===== src/rtl/keypad_matrix_scanner.sv =====
`default_nettype none
// +--------------------------------------------------------------------------+
// | keypad_matrix_scanner                                                    |
// | Scans a 4x4 key matrix by column, debounces full frames, reports presses. |
// | Rev 1.0                                                                  |
// +--------------------------------------------------------------------------+
module keypad_matrix_scanner #(
    parameter int F_CLK           = 50000000,
    parameter int F_SCAN          = 1000,
    parameter int DEBOUNCE_FRAMES = 4
) (
    input  logic        clk,
    input  logic        rst_n,
    input  logic [3:0]  row_n,
    output logic [3:0]  col_n,
    output logic [15:0] key_state,
    output logic        key_valid,
    output logic [3:0]  key_code,
    output logic        key_multi,
    output logic        key_any
);

    localparam int DIV   = F_CLK / F_SCAN;
    localparam int CNT_W = (DIV > 1) ? $clog2(DIV) : 1;

    localparam logic [CNT_W-1:0] c_cnt_last = CNT_W'(DIV - 1);
    localparam logic [3:0]       c_deb      = 4'(DEBOUNCE_FRAMES);

    localparam logic [0:0] S_SCAN = 1'b0;
    localparam logic [0:0] S_EVAL = 1'b1;

    generate
        if (DIV < 4) begin : g_div_check
            $error("keypad_matrix_scanner: F_CLK/F_SCAN must be >= 4");
        end
        if (DEBOUNCE_FRAMES < 1 || DEBOUNCE_FRAMES > 15) begin : g_deb_check
            $error("keypad_matrix_scanner: DEBOUNCE_FRAMES must be 1..15");
        end
    endgenerate

    // Reset asserts asynchronously but leaves reset on a clock edge.
    logic [1:0] rst_sync_q;
    logic [1:0] rst_sync_d;
    logic       arst_n;

    always_comb begin
        rst_sync_d = {rst_sync_q[0], 1'b1};
    end

    always_ff @(posedge clk or negedge rst_n) begin
        if (!rst_n) begin
            rst_sync_q <= 2'b00;
        end else begin
            rst_sync_q <= rst_sync_d;
        end
    end

    assign arst_n = rst_sync_q[1];

    logic [3:0]       row_meta_q, row_meta_d;
    logic [3:0]       row_sync_q, row_sync_d;
    logic [CNT_W-1:0] cnt_q, cnt_d;
    logic [1:0]       col_q, col_d;
    logic [3:0]       col_n_q, col_n_d;
    logic [15:0]      frame_q, frame_d;
    logic [0:0]       state_q, state_d;
    logic [15:0]      cand_q, cand_d;
    logic [3:0]       match_q, match_d;
    logic [15:0]      key_state_q, key_state_d;
    logic             key_valid_q, key_valid_d;
    logic [3:0]       key_code_q, key_code_d;
    logic             key_multi_q, key_multi_d;

    logic [15:0] new_press;
    logic [3:0]  low_idx;
    logic [4:0]  pop_cnt;

    always_comb begin
        new_press = frame_q & ~key_state_q;
        low_idx   = 4'd0;
        pop_cnt   = 5'd0;
        for (int i = 15; i >= 0; i--) begin
            if (new_press[i]) begin
                low_idx = 4'(i);
            end
        end
        for (int i = 0; i < 16; i++) begin
            pop_cnt = pop_cnt + {4'd0, new_press[i]};
        end
    end

    always_comb begin
        row_meta_d  = row_n;
        row_sync_d  = row_meta_q;
        cnt_d       = cnt_q + 1'b1;
        col_d       = col_q;
        frame_d     = frame_q;
        state_d     = S_SCAN;
        cand_d      = cand_q;
        match_d     = match_q;
        key_state_d = key_state_q;
        key_valid_d = 1'b0;
        key_code_d  = key_code_q;
        key_multi_d = key_multi_q;

        if (cnt_q == c_cnt_last) begin
            cnt_d = '0;
            case (col_q)
                2'd0:    frame_d[3:0]   = ~row_sync_q;
                2'd1:    frame_d[7:4]   = ~row_sync_q;
                2'd2:    frame_d[11:8]  = ~row_sync_q;
                default: frame_d[15:12] = ~row_sync_q;
            endcase
            col_d = col_q + 2'd1;
            if (col_q == 2'd3) begin
                state_d = S_EVAL;
            end
        end

        // The next column-0 sample is at least DIV cycles away, so frame_q is whole here.
        if (state_q == S_EVAL) begin
            if (frame_q != cand_q) begin
                cand_d  = frame_q;
                match_d = 4'd1;
            end else if (match_q < c_deb) begin
                match_d = match_q + 4'd1;
            end
            if (match_d == c_deb && frame_q != key_state_q) begin
                key_state_d = frame_q;
                if (|new_press) begin
                    key_valid_d = 1'b1;
                    key_code_d  = low_idx;
                    key_multi_d = (pop_cnt > 5'd1);
                end
            end
        end

        col_n_d = ~(4'b0001 << col_d);
    end

    always_ff @(posedge clk or negedge arst_n) begin
        if (!arst_n) begin
            row_meta_q  <= 4'b1111;
            row_sync_q  <= 4'b1111;
            cnt_q       <= '0;
            col_q       <= 2'd0;
            col_n_q     <= 4'b1110;
            frame_q     <= 16'h0000;
            state_q     <= S_SCAN;
            cand_q      <= 16'h0000;
            match_q     <= 4'd0;
            key_state_q <= 16'h0000;
            key_valid_q <= 1'b0;
            key_code_q  <= 4'd0;
            key_multi_q <= 1'b0;
        end else begin
            row_meta_q  <= row_meta_d;
            row_sync_q  <= row_sync_d;
            cnt_q       <= cnt_d;
            col_q       <= col_d;
            col_n_q     <= col_n_d;
            frame_q     <= frame_d;
            state_q     <= state_d;
            cand_q      <= cand_d;
            match_q     <= match_d;
            key_state_q <= key_state_d;
            key_valid_q <= key_valid_d;
            key_code_q  <= key_code_d;
            key_multi_q <= key_multi_d;
        end
    end

    assign col_n     = col_n_q;
    assign key_state = key_state_q;
    assign key_valid = key_valid_q;
    assign key_code  = key_code_q;
    assign key_multi = key_multi_q;
    assign key_any   = |key_state_q;

endmodule
`default_nettype wire


===== config.mk =====
export PLATFORM = ihp-sg13g2
export DESIGN_NAME = keypad_matrix_scanner
export DESIGN_NICKNAME = d
export VERILOG_FILES = /design/src/rtl/keypad_matrix_scanner.sv
export SDC_FILE = /design/constraint.sdc
export NUM_CORES = 1
export LEC_CHECK = 0
export ABC_AREA = 0
export BUFFER_PORTS_ARGS = -buffer_cell sg13g2_buf_2
export CAP_MARGIN = 40
export CORE_ASPECT_RATIO = 1.25
export CORE_MARGIN = 20
export CORE_UTILIZATION = 55
export DETAILED_ROUTE_END_ITERATION = 6
export HOLD_SLACK_MARGIN = 0.05
export PLACE_DENSITY = 0.77
export RECOVER_POWER = 100
export SLEW_MARGIN = 20
export SYNTH_ARGS = -nofsm -noshare
export SYNTH_HDL_FRONTEND = slang
export SYNTH_SLANG_ARGS = --single-unit

===== constraint.sdc =====
create_clock -name clk -period 3.5 [get_ports clk]
set_input_delay 0.7 -clock clk [delete_from_list [all_inputs] [get_ports clk]]
set_output_delay 0.7 -clock clk [all_outputs]
set_load 0.01 [all_outputs]

==> impl_summary.md <==
Run status
The run finished, with violations left. The final reports fail on max-fanout violations.

Power
The switching share of power is 13.3%. The total net switching power is 0.269 mW. The part of the total power dissipated in combinational logic is 0.8%. The worst ir drop on vdd is 0.00213 V. Summed over all cells, the static leakage comes to 367 nW.

The clock network fraction of total power is 29.7%. The areal power density over the cells is 240 mW/mm2. The internal cell power is 1.76 mW. The total power consumption of the routed design is 2.02 mW. The register share of total power is 69.4%.

Synth
By area, the combinational part of the netlist is dominated by simple AND/OR/NAND/NOR gates. In the synthesized netlist, the number of instances is 389. After Yosys synthesis, XOR and XNOR cells account for 8.25% of the synthesized area. For this run, the number of Yosys warnings is 1. The number of distinct standard cells referenced by the synthesized netlist is 29. Summing the areas of all compound-gate instances in the mapped netlist gives 4.45% of the synthesized area.

Summing the sequential cell areas from Yosys gives 57.6% of the chip area. In the synthesized netlist, mux cells make up 9.80% of the area. The post-synthesis share of cell area spent on and, or, nand and nor gates is 17.1%.

A synthesized cell averages 19.9 um2. Counting every net in the synthesized netlist gives 395. The most used flip-flop cell after synthesis is sg13g2_dfrbpq_1. The summed instance area of the synthesized netlist is 0.00774 mm2.

Counting flops and latches in the post-synthesis netlist gives 91.

Worst setup path
The maximum fanout along the worst path is 8. The critical path class is reg -> reg. In this run the register-to-register setup slack is 1530 ps. The required arrival time at the worst endpoint is 3720 ps. In this run the critical register-to-register path is launched from frame_q[11]$_DFFE_PN0P_.

For the worst flop-to-flop path, the logic depth is 8. In this run the worst setup path begins at frame_q[11]$_DFFE_PN0P_. The startpoint kind of the worst setup timing path is a flop. At the worst endpoint, the arrival time is 2190 ps. The most critical setup path has its endpoint at cand_q[1]$_DFFE_PN0P_. The critical register-to-register path endpoint is cand_q[1]$_DFFE_PN0P_.

The worst setup path is captured at a flop.

Global route
The number of global-route vias before repair is 3044. The number of antenna violations at the first check in global routing is 0. The combined global-route utilization of all metal layers is 7.16%.

The overflow left after global routing is 0. The pin count of the biggest net entering global routing is 17. The wire length of the first global-routing pass is 19900 um.

Placed design
The number of cells in the design after placement is 431. Prior to clock tree synthesis, the placed netlist has a worst setup slack of 1620 ps. The estimated wirelength of the detail-placed design is 9600 um. The total of buffers placed on input and output ports is 32. The final weighted congestion in routability-driven placement is 0.498.

Timing
The final-report hold violation count came to 0. For the final database, setup skew stands at 7.50 ps. At the pin with the least slew margin, the transition time is 505 ps. The max-slew violation total from the final report is 0. Static timing analysis puts the maximum clock frequency at 509 MHz. Setup repair after global routing left no endpoint under its margin. The post-route setup TNS is 0 ps. The final critical path takes up 56.2% of the cycle. The number of max-fanout violations in the final report is 1. Setup slack on the critical path of the routed design comes to 1530 ps. Setup violations remaining at the end of the flow were counted as 0.

The worst slew margin relative to its limit is 79.8%. The post-route worst hold slack is 191 ps. The shortest period the worst path allows is 1970 ps.

Clocking
Clock tree synthesis inserted a total of 17 buffers. The post-CTS setup repair buffer count is 0. The latest clock arrival within the worst-skew pair is 340 ps. The number of resized instances in the post-cts repair step is 0.

CTS saw 91 sinks. The largest buffer count on any clock path is 2. The clock transition at the registers of the reported paths is 30 ps. The number of levels in the clock H-tree is 4. TritonCTS built the clock tree.

The tree is rooted in a sg13g2_buf_4. Buffers inserted to repair hold after CTS numbered 0.

Final layout
0 antenna diodes ended up in the layout. The relative area change from synthesis to final layout is 8.95%. The library cell used most frequently in the layout, excluding fill and tap cells, is sg13g2_dfrbpq_1. Once layout is complete, the cells apart from fillers number 453.

The net count reported at finish is 456. The share of final-layout standard cells stronger than drive strength 1 is 6.40%. The top cell types in the final layout, fill and taps aside, are sg13g2_dfrbpq_1, sg13g2_buf_1, sg13g2_xnor2_1.

Routing
After detailed routing, the number of vias per cell comes to 6.57. Wires add up to 12500 um. The detailed router placed 2978 vias in this run.

The remaining routing DRC violations is 0. After detailed routing, the average wire length per cell comes to 27.6 um. The first-pass iteration count of the detailed router is 4. In this run the remaining antenna-violating nets after routing total 0.

The violation count after the first detailed-route iteration is 182.

Floorplan
The row count is 34. The die height is 173 um. The overall die width is 146 um. The number of primary I/O pins is 33.

The die covers 0.0252 mm2. For this configuration, the core starts out at a cell density of 57.0%. The total area inside the core boundary comes to 0.0136 mm2. Across the placement rows, the number of tap cells is 0.

Job
Max-cap violations in this run came to 0.

Hold path
The type of the most critical hold path is reg -> reg.
power groups by stage:
stage               clock, mW  combinational, mW  sequential, mW
global route            0.651             0.0186            1.40
floorplan                   0           0.000368            1.43
detailed placement          0             0.0170            1.42
finish                  0.602             0.0167            1.41
CTS                     0.613             0.0172            1.41
global placement            0             0.0165            1.42
cell families (layout without fill, tap and decap cells):
kind of cell | after synthesis | count (layout)
flip-flops | 91 | 91
AO/OA/AOI/OAI | 35 | 35
XOR/XNOR | 44 | 44
multiplexers | 41 | 41
AND/OR/NAND/NOR | 144 | 144
buffers and inverters | 33 | 97
other | 1 | 1
critical path, cell delays in order (launching register included):
cell,delay [ps]
sg13g2_dfrbpq_1,280
sg13g2_xnor2_1,160
sg13g2_nand4_1,140
sg13g2_nor4_1,240
sg13g2_nand2b_1,210
sg13g2_buf_1,180
sg13g2_buf_1,180
sg13g2_buf_1,230
sg13g2_mux2_2,220
cells in the mapped netlist, drive strengths merged, types with 3 or more instances:
cell | n | area share [%]
and4 | 3 | 0.56
nor4 | 13 | 2.1
o21ai | 18 | 2.1
nor2b | 21 | 2.5
nand2b | 14 | 1.6
and2 | 5 | 0.59
nor2 | 24 | 2.3
a221oi | 3 | 0.56
a22oi | 6 | 0.84
xnor2 | 38 | 7.1
a21oi | 8 | 0.94
inv | 24 | 1.7
nand3 | 12 | 1.4
mux2 | 41 | 9.8
buf | 9 | 1.1
nand4 | 11 | 1.5
nand2 | 26 | 2.4
or2 | 4 | 0.47
xor2 | 6 | 1.1
dfrbpq | 91 | 58
nor3 | 5 | 0.59
area by class of cell:
| type | instances | area [um2] |
|---|---|---|
| Timing Repair Buffer | 51 | 377 |
| Multi-Input combinational cell | 264 | 3040 |
| Clock inverter | 5 | 27.2 |
| Inverter | 24 | 131 |
| Clock buffer | 17 | 392 |
| Sequential cell | 91 | 4460 |
| Tie cell | 1 | 7.26 |
| Fill cell | 680 | 5140 |
state kept, by name, summed over array words and instances (netlist names):
signal	cells
cand_q	16
cnt_q	16
frame_q	16
key_state	16
col_n	4
key_code	4
match_q	4
row_meta_q	4
row_sync_q	4
col_q	2
rst_sync_q	2
key_multi	1
key_valid	1
state_q	1
how the worst min path moves through the flow:
stage | slack [ps] | cells past startpoint | start | endpoint
floorplan | 180 | 0 | row_meta_q[0]$_DFF_PN1_ | row_sync_q[0]$_DFF_PN1_
global placement | 180 | 0 | row_meta_q[2]$_DFF_PN1_ | row_sync_q[2]$_DFF_PN1_
detailed placement | 180 | 0 | row_meta_q[2]$_DFF_PN1_ | row_sync_q[2]$_DFF_PN1_
CTS | 190 | 0 | row_meta_q[3]$_DFF_PN1_ | row_sync_q[3]$_DFF_PN1_
global route | 200 | 0 | row_meta_q[3]$_DFF_PN1_ | row_sync_q[3]$_DFF_PN1_
finish | 190 | 0 | row_meta_q[3]$_DFF_PN1_ | row_sync_q[3]$_DFF_PN1_
per-layer routing:
metal / wire (um) / GRT usage [%] / up-vias
Metal1: - / - / 1526
Metal2: 6470 / 19.1 / 1369
Metal3: 5330 / 10.6 / 83
Metal4: 687 / 0.151 / 0
Metal5: 0 / 0 / -
stage by stage:
stage	util (%)	cell area, um2
after floorplan	-	7740
after global placement	59.6	8090
after detailed placement	59.6	8090
after CTS	62.7	8510
after global routing	62.1	8430
final	62.1	8430
Note: power is estimated with default switching activity, not from simulation.
